### src/rtl/divide_8by4_seq_if.sv
// Request/response bundle for the sequential 8/4 restoring divider.
// The master issues start with operands; the slave (divider) returns
// busy/done and the held results.
interface divide_8by4_seq_if #(
   parameter int DIVIDEND_W = 8,
   parameter int DIVISOR_W  = 4
);
   logic                  start;
   logic [DIVIDEND_W-1:0] dividend;
   logic [DIVISOR_W-1:0]  divisor;
   logic                  busy;
   logic                  done;
   logic [DIVIDEND_W-1:0] quotient;
   logic [DIVISOR_W-1:0]  remainder;
   logic                  div_by_zero;

   modport master (
      output start, dividend, divisor,
      input  busy, done, quotient, remainder, div_by_zero
   );

   modport slave (
      input  start, dividend, divisor,
      output busy, done, quotient, remainder, div_by_zero
   );
endinterface

### src/rtl/divide_8by4_seq.sv
// Sequential restoring divider: unsigned DIVIDEND_W / DIVISOR_W, one
// quotient bit per clock, start/busy/done handshake.
// Optional feature macro: DIV_ZERO_CHECK_EN -- when defined, a zero divisor
// skips the RUN phase and reports div_by_zero with a one-cycle latency.
module divide_8by4_seq #(
   parameter int DIVIDEND_W = 8,
   parameter int DIVISOR_W  = 4
) (
   input logic             clk,
   input logic             rst,
   divide_8by4_seq_if.slave bus
);

   localparam int CNT_W = (DIVIDEND_W > 1) ? $clog2(DIVIDEND_W) : 1;
   localparam logic [CNT_W-1:0] LAST_STEP = CNT_W'(DIVIDEND_W - 1);

   typedef enum logic [1:0] {IDLE, RUN, DONE} state_t;

   state_t                state_q, state_d;

   // work_q starts as the dividend and fills with quotient bits from the LSB
   // as dividend bits leave from the MSB, so after DIVIDEND_W steps it holds
   // the quotient.
   logic [DIVIDEND_W-1:0] work_q;
   logic [DIVISOR_W-1:0]  dvsr_q;
   // The stored partial remainder is always below the divisor (or its top
   // bit is shifted out on the next step), so only the shifted/compare value
   // needs the extra bit.
   logic [DIVISOR_W-1:0]  rem_q;
   logic [CNT_W-1:0]      cnt_q;

   logic [DIVIDEND_W-1:0] quot_q;
   logic [DIVISOR_W-1:0]  remd_q;

   logic                  accept;
   logic                  zero_fast;
   logic                  last;
   logic [DIVISOR_W:0]    shifted;
   logic                  q_bit;
   logic [DIVISOR_W:0]    rem_step;
   logic [DIVIDEND_W-1:0] work_step;

   // Single restoring step plus handshake decode.
   always_comb begin
      accept    = (state_q != RUN) && bus.start;
`ifdef DIV_ZERO_CHECK_EN
      zero_fast = accept && (bus.divisor == '0);
`else
      zero_fast = 1'b0;
`endif
      last      = (cnt_q == LAST_STEP);
      shifted   = {rem_q, work_q[DIVIDEND_W-1]};
      q_bit     = (shifted >= {1'b0, dvsr_q});
      rem_step  = q_bit ? (shifted - {1'b0, dvsr_q}) : shifted;
      work_step = {work_q[DIVIDEND_W-2:0], q_bit};
   end

   // State register.
   always_ff @(posedge clk) begin
      if (rst) state_q <= IDLE;
      else     state_q <= state_d;
   end

   // Next-state: DONE behaves like IDLE for a new start, giving back-to-back.
   always_comb begin
      state_d = state_q;
      case (state_q)
         IDLE, DONE: begin
            if (accept) state_d = zero_fast ? DONE : RUN;
            else        state_d = IDLE;
         end
         RUN:        if (last) state_d = DONE;
         default:    state_d = IDLE;
      endcase
   end

   // Datapath: operand capture, per-cycle step, result update on done edge.
   always_ff @(posedge clk) begin
      if (rst) begin
         work_q <= '0;
         dvsr_q <= '0;
         rem_q  <= '0;
         cnt_q  <= '0;
         quot_q <= '0;
         remd_q <= '0;
      end else if (accept) begin
         work_q <= bus.dividend;
         dvsr_q <= bus.divisor;
         rem_q  <= '0;
         cnt_q  <= '0;
         if (zero_fast) begin
            quot_q <= '1;
            remd_q <= '0;
         end
      end else if (state_q == RUN) begin
         work_q <= work_step;
         rem_q  <= rem_step[DIVISOR_W-1:0];
         cnt_q  <= cnt_q + CNT_W'(1);
         if (last) begin
            quot_q <= work_step;
            remd_q <= rem_step[DIVISOR_W-1:0];
         end
      end
   end

`ifdef DIV_ZERO_CHECK_EN
   logic dbz_q;

   // Divide-by-zero flag follows the result it describes.
   always_ff @(posedge clk) begin
      if (rst)                          dbz_q <= 1'b0;
      else if (zero_fast)               dbz_q <= 1'b1;
      else if (state_q == RUN && last)  dbz_q <= 1'b0;
   end

   assign bus.div_by_zero = dbz_q;
`else
   assign bus.div_by_zero = 1'b0;
`endif

   assign bus.busy      = (state_q == RUN);
   assign bus.done      = (state_q == DONE);
   assign bus.quotient  = quot_q;
   assign bus.remainder = remd_q;

endmodule
### src/flat_wrapper.sv
// flat-port wrapper written by rule: the top's interface ports become plain ports
module divide_8by4_seq_flat 
#(
   parameter int DIVIDEND_W = 8,
   parameter int DIVISOR_W  = 4
)
  (clk, rst, bus_start, bus_dividend, bus_divisor, bus_busy, bus_done, bus_quotient, bus_remainder, bus_div_by_zero);
  divide_8by4_seq_if #(.DIVIDEND_W(DIVIDEND_W), .DIVISOR_W(DIVISOR_W)) bus_i ();
  input logic clk;
  input logic rst;
  input wire logic [$bits(bus_i.start)-1:0] bus_start;
  input wire logic [$bits(bus_i.dividend)-1:0] bus_dividend;
  input wire logic [$bits(bus_i.divisor)-1:0] bus_divisor;
  output wire logic [$bits(bus_i.busy)-1:0] bus_busy;
  output wire logic [$bits(bus_i.done)-1:0] bus_done;
  output wire logic [$bits(bus_i.quotient)-1:0] bus_quotient;
  output wire logic [$bits(bus_i.remainder)-1:0] bus_remainder;
  output wire logic [$bits(bus_i.div_by_zero)-1:0] bus_div_by_zero;
  assign bus_i.start = bus_start;
  assign bus_i.dividend = bus_dividend;
  assign bus_i.divisor = bus_divisor;
  assign bus_busy = bus_i.busy;
  assign bus_done = bus_i.done;
  assign bus_quotient = bus_i.quotient;
  assign bus_remainder = bus_i.remainder;
  assign bus_div_by_zero = bus_i.div_by_zero;
  divide_8by4_seq #(.DIVIDEND_W(DIVIDEND_W), .DIVISOR_W(DIVISOR_W)) u_core (.clk(clk), .rst(rst), .bus(bus_i));
endmodule
### config.mk
export PLATFORM = ihp-sg13g2
export DESIGN_NAME = divide_8by4_seq_flat
export DESIGN_NICKNAME = d
export VERILOG_FILES = /design/src/rtl/divide_8by4_seq_if.sv /design/src/rtl/divide_8by4_seq.sv /design/src/flat_wrapper.sv
export SDC_FILE = /design/constraint.sdc
export NUM_CORES = 1
export LEC_CHECK = 0
export ABC_AREA = 1
export BUFFER_PORTS_ARGS = -buffer_cell sg13g2_buf_2
export CAP_MARGIN = 0
export CELL_PAD_IN_SITES_DETAIL_PLACEMENT = 0
export CELL_PAD_IN_SITES_GLOBAL_PLACEMENT = 1
export CORE_MARGIN = 35
export CORE_UTILIZATION = 40
export DETAILED_ROUTE_END_ITERATION = 12
export PLACE_DENSITY = 0.84
export SYNTH_ARGS = -nofsm -noshare
export SYNTH_HDL_FRONTEND = slang
export SYNTH_SLANG_ARGS = --single-unit
### constraint.sdc
create_clock -name clk -period 1.4 [get_ports clk]
set_clock_uncertainty 0.2 [all_clocks]
set_input_delay 0.21 -clock clk [delete_from_list [all_inputs] [get_ports clk]]
set_output_delay 0.21 -clock clk [all_outputs]
set_load 0.02 [all_outputs]
==> results of run 1 <==
## layer usage
layer | part of all wire [%] | global-route usage (%) | routed length (microns) | vias to the layer above
Metal3 | 42 | 4.86 | 2300 | 10
Metal1 | - | - | - | 735
Metal2 | 57 | 8.67 | 3100 | 544
Metal5 | 0.57 | 0 | 31 | -
Metal4 | 0.86 | 0 | 47 | 3
## stage by stage
stage / utilization (%) / worst slack, ns / total power (uW) / std cells / hold slack (ns)
global route: 54.4 / 0.00460 / 2080 / 260 / 0.0109
detailed placement: 50.0 / 0.133 / 1520 / 235 / 0.0801
floorplan: - / 0.279 / 1470 / 204 / 0.0872
global placement: 50.0 / 0.145 / 1520 / 235 / 0.0768
CTS: 54.0 / 0.00899 / 2020 / 257 / 0.00871
finish: 54.4 / 0.0892 / 2000 / 260 / 0.0213
## timing repair
item / 4_1_cts / 5_1_grt
endpoints found under the setup margin: 0 / 10
hold endpoints to repair: 9 / 0
hold buffers: 6 / 0
setup buffers: 0 / 3
gates resized for setup: 0 / 2
## state kept, by name, indices dropped and copies added, names as in the netlist
signal,flops
u_core.bus.quotient,8
u_core.bus.remainder,4
u_core.work_q,8
u_core.dvsr_q,4
u_core.state_q,2
u_core.cnt_q,3
u_core.rem_q,4
## worst min path at each step
| stage | depth (start not counted) | slack [ns] | from | endpoint |
|---|---|---|---|---|
| floorplan | 2 | 0.09 | u_core.dvsr_q[3] | u_core.dvsr_q[3] |
| global placement | 2 | 0.08 | u_core.bus.quotient[2] | u_core.bus.quotient[2] |
| detailed placement | 2 | 0.08 | u_core.bus.quotient[7] | u_core.bus.quotient[7] |
| CTS | 3 | 0.009 | bus_divisor[0] | u_core.dvsr_q[0] |
| global route | 3 | 0.01 | bus_divisor[0] | u_core.dvsr_q[0] |
| finish | 3 | 0.02 | bus_dividend[7] | u_core.work_q[7] |
## cell usage after synthesis, drive strengths merged
| cell | instances | area share, % |
|---|---|---|
| nand2 | 16 | 4.7 |
| buf | 7 | 2.1 |
| a221oi | 6 | 3.1 |
| a22oi | 2 | 0.77 |
| tiehi | 1 | 0.26 |
| nand2b | 1 | 0.32 |
| inv | 21 | 4.2 |
| o21ai | 22 | 7.0 |
| nor2b | 7 | 2.2 |
| dfrbpq | 33 | 57 |
| nor2 | 18 | 5.4 |
| a21oi | 28 | 9.0 |
| xnor2 | 4 | 2.0 |
| tielo | 1 | 0.26 |
| nand3 | 1 | 0.32 |
| nor3 | 4 | 1.3 |
## cells by family after synthesis
| family | Yosys count | share of synthesized area, % |
|---|---|---|
| AO/OA/AOI/OAI | 58 | 19.8 |
| XOR/XNOR | 4 | 2.05 |
| buffers and inverters | 28 | 6.27 |
| flip-flops | 33 | 57.0 |
| other | 2 | 0.512 |
| AND/OR/NAND/NOR | 47 | 14.3 |
## area by class of cell
class                      instances  share of cell area [%]
multi-input combinational        109                    28.3
tie                               34                    6.80
inverter                          21                    3.30
clock inverter                     7                    1.05
timing repair buffer              47                    12.4
sequential                        33                    44.6
clock buffer                       9                    3.60
## critical path, stage by stage
cell and delay [ns]:
dlygate4sd3_1 0.35, buf_2 0.09, inv_1 0.04, nor2_2 0.12, inv_2 0.09, buf_2 0.13
o21ai_1 0.11, a21oi_1 0.06
## power groups by stage
stage	logic (uW)	registers, uW	clock network [uW]
floorplan	124	1340	0
global placement	166	1350	0
detailed placement	167	1350	0
CTS	179	1330	505
global route	206	1340	543
finish	180	1330	487
==> flow_summary.ini, run 1 <==
[clocking]
cts_buffer_depth = 2
cts_sinks = 33
cts_buffers = 9
htreeDepth = 3
clk_latency_ns = 0.22
cts_tree = built
clkTransAtPathRegs_ns = 0.04
root_buffer = buf_4

[setup_path]
ff2ff_setup_slack_ns = 0.15
worstSetupPathType = in -> reg
r2r_end = u_core.bus.remainder[0]
crit_start = bus_start
crit_path_end_kind = flop
crit-reg2reg-launch = u_core.rem_q[0]
required_ns = 1.30
cp-start-kind = input pin
cp_max_fo = 8
worstSetupEndpoint = u_core.dvsr_q[0]
r2r_cells = 10
critPathArrivalTime_ns = 1.21

[synth]
yosysWarnings = 1
seq_area_frac_synth_pct = 57.0
ys_ff_latch = 33
avgSynthCellArea_sq_um = 16.5
netlist_area_sq_um = 2830
ys_types = 21
synthCells = 172

[floorplanning]
initial_core_util_pct = 42.5
nWellTaps = 0
num_rows = 21
fp.dieArea_sq_um = 23800
core_area_sq_um = 6670
die_w_microns = 154
fp.dieH_microns = 154
ioPinCount = 30

[power]
seqPwrFrac_pct = 66.7
p_switching_uw = 364
p_comb_share_pct = 9.0
p_clk_share_pct = 24.3
leakage_uw = 0.204
p_sw_share_pct = 18.2
ir_worst_vdd_mv = 3.88
powerDensity_nw_per_um2 = 552
p_int_uw = 1640

[timing]
layout_min_cycle_time_ns = 1.31
slew_headroom_pct = 89.7
drv_slew = 0
tightest_slew_ns = 0.258
fmax_ghz = 0.763
rsz0062_at_grt = false
finalHoldViolCount = 0
setup_tns_ns = 0
setup_viol = 0
final.period_utilization_pct = 93.6
fanout_violations = 0

[global_routing]
grt_pass1_vias = 1395
globalRoute.totalOverflow = 0
grt_max_degree = 9
antenna_found_initial = 0
grt_first_pass_wirelength_mm = 8.65
grt_use_total_pct = 3.28

[cells_and_area]
fillers = 395
nets = 270
multiInputGateArea_sq_um = 1030
area_growth_pct = 28.0
ff_latch_area_sq_um = 1620
design_area_sq_um = 3630
diodes = 0
drive_above_1_share_pct = 20.4
layout_common_cells = dfrbpq_1 (33), tiehi (33), buf_2 (30), a21oi_1 (28), inv_1 (25)

[flow_run]
cap_viol_max_count = 0

[route]
detail-route-antenna-nets = 0
via_per_inst = 4.97
routed_wl_mm = 5.48
vias = 1292
drc = 0
routedWlPerCell_microns = 21.1
drtIter0Drc = 50
dr.pass1.iters = 4

[placed_design]
gp_congestion = 0.470
io_buffers = 28
placed_area_sq_um = 3330
hpwlAfterDp_mm = 4.19

[status]
outcome = completed

[min_path]
hold_path_class = in -> reg
(Power assumes the default switching activity.)
==> run 2, diff against run 1 <==
--- a/config.mk
+++ b/config.mk
@@ -8,7 +8,7 @@
 export ABC_AREA = 1
 export BUFFER_PORTS_ARGS = -buffer_cell sg13g2_buf_2
 export CAP_MARGIN = 0
-export CELL_PAD_IN_SITES_DETAIL_PLACEMENT = 0
+export CELL_PAD_IN_SITES_DETAIL_PLACEMENT = 1
 export CELL_PAD_IN_SITES_GLOBAL_PLACEMENT = 1
 export CORE_MARGIN = 35
 export CORE_UTILIZATION = 40
==> run 2 against run 1 <==
Clock-buffer cell count stayed put. Non-clock buffer count is 4 lower. Sequential share of layout area is 0.52 points higher. First-iteration DRC count is 10% higher. Fmax is 0.72% higher. Die area stayed put. Flip-flop and latch count stayed put. Worst setup slack better by 0.0094 ns. Critical endpoint is now u_core.bus.quotient[1].
==> flow_summary.ini, run 2 (same netlist as run 1, synthesis figures left out) <==
[status]
outcome = completed

[cells_and_area]
nets = 266
design_area_sq_um = 3590
drive_above_1_share_pct = 19.9
fillers = 479
area_growth_pct = 26.5
layout_common_cells = dfrbpq_1 (33), tiehi (33), buf_2 (29), a21oi_1 (28), inv_1 (26)
diodes = 0

[timing]
tightest_slew_ns = 0.271
fmax_ghz = 0.768
layout_min_cycle_time_ns = 1.30
fanout_violations = 0
drv_slew = 0
rsz0062_at_grt = false
final.period_utilization_pct = 93.0
finalHoldViolCount = 0
slew_headroom_pct = 89.2
setup_tns_ns = 0
setup_viol = 0

[power]
ir_worst_vdd_mv = 5.55
seqPwrFrac_pct = 66.6
p_switching_uw = 371
p_int_uw = 1630
p_clk_share_pct = 24.4
p_sw_share_pct = 18.5
leakage_uw = 0.181
powerDensity_nw_per_um2 = 560
p_comb_share_pct = 9.1

[floorplanning]
fp.dieH_microns = 154
num_rows = 21
fp.dieArea_sq_um = 23800
die_w_microns = 154
ioPinCount = 30
initial_core_util_pct = 42.5
core_area_sq_um = 6670
nWellTaps = 0

[clocking]
clk_latency_ns = 0.22
cts_tree = built
clkTransAtPathRegs_ns = 0.04
cts_buffer_depth = 2
cts_resized = 0
cts_buffers = 9
htreeDepth = 3
cts_sinks = 33
root_buffer = buf_4

[route]
routed_wl_mm = 5.96
routedWlPerCell_microns = 23.3
drtIter0Drc = 55
dr.pass1.iters = 4
via_per_inst = 5.17
vias = 1323
drc = 0
detail-route-antenna-nets = 0

[setup_path]
cp-start-kind = flop
crit_path_end_kind = flop
cp_max_fo = 8
critPathArrivalTime_ns = 1.19
required_ns = 1.29
worstSetupPathType = reg -> reg

[placed_design]
hpwlAfterDp_mm = 4.57
placed_area_sq_um = 3330
io_buffers = 28
gp_congestion = 0.470

[global_routing]
grt_max_degree = 9
antenna_found_initial = 0
grt_pass1_vias = 1461
grt_use_total_pct = 3.50
grt_first_pass_wirelength_mm = 9.35
globalRoute.totalOverflow = 0

[min_path]
hold_path_class = in -> reg

[flow_run]
cap_viol_max_count = 0
[run 2: layer usage]
| layer | wire, microns | global-route usage (%) | vias up |
|---|---|---|---|
| Metal2 | 3620 | 9.28 | 583 |
| Metal4 | 34 | 0 | 0 |
| Metal5 | 0 | 0 | - |
| Metal1 | - | - | 730 |
| Metal3 | 2300 | 5.17 | 10 |
[run 2: worst max-delay path: stages (launching register included)]
cell and delay, ns:
dfrbpq_1 0.18, inv_1 0.05, nor2_2 0.12, inv_1 0.08, nor2_2 0.09, nand2_2 0.14
buf_2 0.15, buf_1 0.09, a21oi_1 0.07
[run 2: power by group through the flow]
stage / sequential (uW) / combinational, uW / clock [uW]
floorplan: 1340 / 124 / 0
global placement: 1350 / 166 / 0
detailed placement: 1350 / 171 / 0
CTS: 1330 / 180 / 508
global route: 1340 / 207 / 548
finish: 1340 / 182 / 489
[run 2: area by class of cell]
cell class | count | area (sq um) | area share [%]
flip-flops and latches | 33 | 1620 | 45.1
multi-input cells | 109 | 1030 | 28.6
repair buffers | 43 | 410 | 11.4
tie cells | 34 | 247 | 6.88
clock buffers | 9 | 131 | 3.64
inverters | 21 | 118 | 3.29
clock inverters | 7 | 38.1 | 1.06
[run 2: path summary, 6_finish.rpt]
| kind | start | to | slack (ns) | cells after the start |
|---|---|---|---|---|
| worst min register to register | u_core.bus.quotient[7] | u_core.bus.quotient[7] | 0.09 | 2 |
| worst max register to register | u_core.state_q[0] | u_core.bus.quotient[1] | 0.1 | 8 |
| worst min-delay path | bus_divisor[0] | u_core.dvsr_q[0] | 0.01 | 3 |
| worst max-delay path | u_core.state_q[0] | u_core.bus.quotient[1] | 0.1 | 8 |
[run 2: what timing repair did]
action / in CTS / in global routing
endpoints found under the setup margin: 0 / 0
endpoints found under the hold margin: 7 / 1
hold buffers: 4 / 1
setup buffers: 0 / 0
[run 2: per-stage QoR]
step	cells	total power, uW	hold slack [ns]	setup slack, ns	util (%)
2_1_floorplan	204	1470	0.0872	0.279	-
3_3_place_gp	235	1520	0.0768	0.145	50.0
3_5_place_dp	235	1520	0.0806	0.113	50.0
4_1_cts	255	2020	0.00163	0.0920	53.5
5_1_grt	256	2090	0.00321	0.00261	53.8
6_report	256	2010	0.0122	0.0986	53.8
==> run 3, diff against run 2 <==
--- a/config.mk
+++ b/config.mk
@@ -8,12 +8,12 @@
 export ABC_AREA = 1
 export BUFFER_PORTS_ARGS = -buffer_cell sg13g2_buf_2
 export CAP_MARGIN = 0
-export CELL_PAD_IN_SITES_DETAIL_PLACEMENT = 1
-export CELL_PAD_IN_SITES_GLOBAL_PLACEMENT = 1
+export CELL_PAD_IN_SITES_DETAIL_PLACEMENT = 0
+export CELL_PAD_IN_SITES_GLOBAL_PLACEMENT = 2
 export CORE_MARGIN = 35
-export CORE_UTILIZATION = 40
+export CORE_UTILIZATION = 36
 export DETAILED_ROUTE_END_ITERATION = 12
-export PLACE_DENSITY = 0.84
+export PLACE_DENSITY = 0.89
 export SYNTH_ARGS = -nofsm -noshare
 export SYNTH_HDL_FRONTEND = slang
 export SYNTH_SLANG_ARGS = --single-unit
==> run 3 against run 2 <==
First-iteration DRC count fell by 31%. Flip-flop and latch count did not move. Sequential power barely moved. Clock power fell by 1%. Worst setup slack improved by 0.015 ns. Fmax rose by 1.2%. Core utilization fell by 4.1 points. Cell area rose by 1.7%.
==> flow_summary.ini, run 3 (same netlist as run 1, synthesis figures left out) <==
[status]
outcome = completed

[power]
p_switching_uw = 364
powerDensity_nw_per_um2 = 551
p_int_uw = 1640
leakage_uw = 0.244
p_comb_share_pct = 9.4
p_sw_share_pct = 18.1
seqPwrFrac_pct = 66.5
p_clk_share_pct = 24.1
ir_worst_vdd_mv = 5.22

[clocking]
cts_buffers = 9
clkTransAtPathRegs_ns = 0.04
htreeDepth = 3
clk_latency_ns = 0.22
root_buffer = buf_4
cts_buffer_depth = 2
cts_tree = built
cts_sinks = 33

[global_routing]
grt_pass1_vias = 1394
grt_first_pass_wirelength_mm = 8.63
grt_max_degree = 9
grt_use_total_pct = 3.12
globalRoute.totalOverflow = 0
antenna_found_initial = 0

[timing]
tightest_slew_ns = 0.263
slew_headroom_pct = 89.5
fanout_violations = 0
finalHoldViolCount = 0
setup_viol = 0
final.period_utilization_pct = 91.9
layout_min_cycle_time_ns = 1.29
fmax_ghz = 0.777
drv_slew = 0

[min_path]
worstHoldStart = bus_dividend[0]
hold_end = u_core.work_q[0]
min_delay_path_depth = 3
hold_path_class = in -> reg

[route]
dr.pass1.iters = 4
drc = 0
vias = 1287
routed_wl_mm = 5.53
routedWlPerCell_microns = 21.3
via_per_inst = 4.95
detail-route-antenna-nets = 0
drtIter0Drc = 38

[cells_and_area]
multiInputGateArea_sq_um = 1030
final_common_cell = tiehi
ff_latch_area_sq_um = 1620
fillers = 447
area_growth_pct = 28.6
layout_common_cells = tiehi (33), dfrbpq_1 (32), buf_2 (30), a21oi_1 (28), inv_1 (26)
nets = 270
drive_above_1_share_pct = 20.4
diodes = 0
instances_no_fill = 260
design_area_sq_um = 3650

[flow_run]
cap_viol_max_count = 0

[placed_design]
hpwlAfterDp_mm = 4.35
placed_area_sq_um = 3330
dpl.cell_count = 235
io_buffers = 28
gp_congestion = 0.483

[setup_path]
crit_path_end_kind = flop
cp_max_fo = 8
path_cells = inv_2 > nor2_2 > o21ai_1 > nand2_1 > nand2_2 > nand2_2 > nand2_2 > o21ai_1 > a21oi_1
r2r_end = u_core.bus.remainder[2]
cp-start-kind = flop
worstSetupPathType = reg -> reg
max_stage_delay_ns = 0.20
ff2ff_setup_slack_ns = 0.11
crit_slowest_cell = dfrbpq_2
cp_common_cell = nand2_2
crit-reg2reg-launch = u_core.dvsr_q[0]
critPathArrivalTime_ns = 1.19
required_ns = 1.30
r2r_cells = 9

[floorplanning]
initial_core_util_pct = 38.6
core_area_sq_um = 7340
nWellTaps = 0
fp.dieArea_sq_um = 25200
fp.dieH_microns = 159
num_rows = 22
ioPinCount = 30
die_w_microns = 159
-- run 3: area by class of cell --
cell class	instances	area share, %
clock inverter	7	1.05
multi-input combinational	109	28.1
tie	34	6.77
timing repair buffer	47	12.8
clock buffer	9	3.58
inverter	21	3.24
sequential	33	44.4
-- run 3: power groups by stage --
| stage | logic (uW) | clock network [uW] | registers [uW] |
|---|---|---|---|
| 2_1_floorplan | 124 | 0 | 1340 |
| 3_3_place_gp | 168 | 0 | 1350 |
| 3_5_place_dp | 171 | 0 | 1350 |
| 4_1_cts | 185 | 504 | 1340 |
| 5_1_grt | 215 | 545 | 1340 |
| 6_report | 189 | 484 | 1340 |
-- run 3: stage by stage --
step	worst slack (ns)	TNS, ns	util (%)	hold slack (ns)	power (uW)
floorplan	0.279	0	-	0.0872	1470
global route	-0.00917	-0.00917	49.6	0.00930	2100
CTS	0.0678	0	49.3	0.00471	2020
detailed placement	0.0860	0	45.4	0.0806	1520
global placement	0.127	0	45.4	0.0784	1520
finish	0.113	0	49.6	0.0294	2010
-- run 3: worst max-delay path, delay by kind of cell, from the launching register on --
family	cells	cell delay (ns)
AND/OR/NAND/NOR	5	0.36
buffers and inverters	1	0.04
AO/OA/AOI/OAI	3	0.37
flip-flops	1	0.20
-- run 3: per-layer routing --
layer | wire length [microns] | track usage [%] | share of wire, % | vias up
Metal1 | - | - | - | 742
Metal2 | 2970 | 7.60 | 54 | 543
Metal3 | 2540 | 5.14 | 46 | 2
Metal4 | 20 | 0 | 0.36 | 0
Metal5 | 0 | 0 | 0 | -
-- run 3: worst max path at each step --
| stage | from | to | slack [ns] | cells after the start |
|---|---|---|---|---|
| 3_3_place_gp | u_core.dvsr_q[0] | u_core.bus.remainder[1] | 0.13 | 9 |
| 6_report | u_core.dvsr_q[0] | u_core.bus.remainder[2] | 0.11 | 9 |
| 5_1_grt | u_core.state_q[0] | u_core.bus.quotient[1] | -0.009 | 8 |
| 4_1_cts | u_core.dvsr_q[0] | u_core.bus.remainder[2] | 0.07 | 9 |
| 3_5_place_dp | u_core.dvsr_q[0] | u_core.bus.remainder[2] | 0.09 | 9 |
| 2_1_floorplan | u_core.dvsr_q[0] | u_core.rem_q[0] | 0.28 | 11 |
-- run 3: timing repair --
action                                 in CTS  in global routing
setup buffers                               0                  1
resized for setup                           0                  2
endpoints found under the hold margin       8                  1
setup endpoints to repair                   0                  6
hold buffers                                7                  1
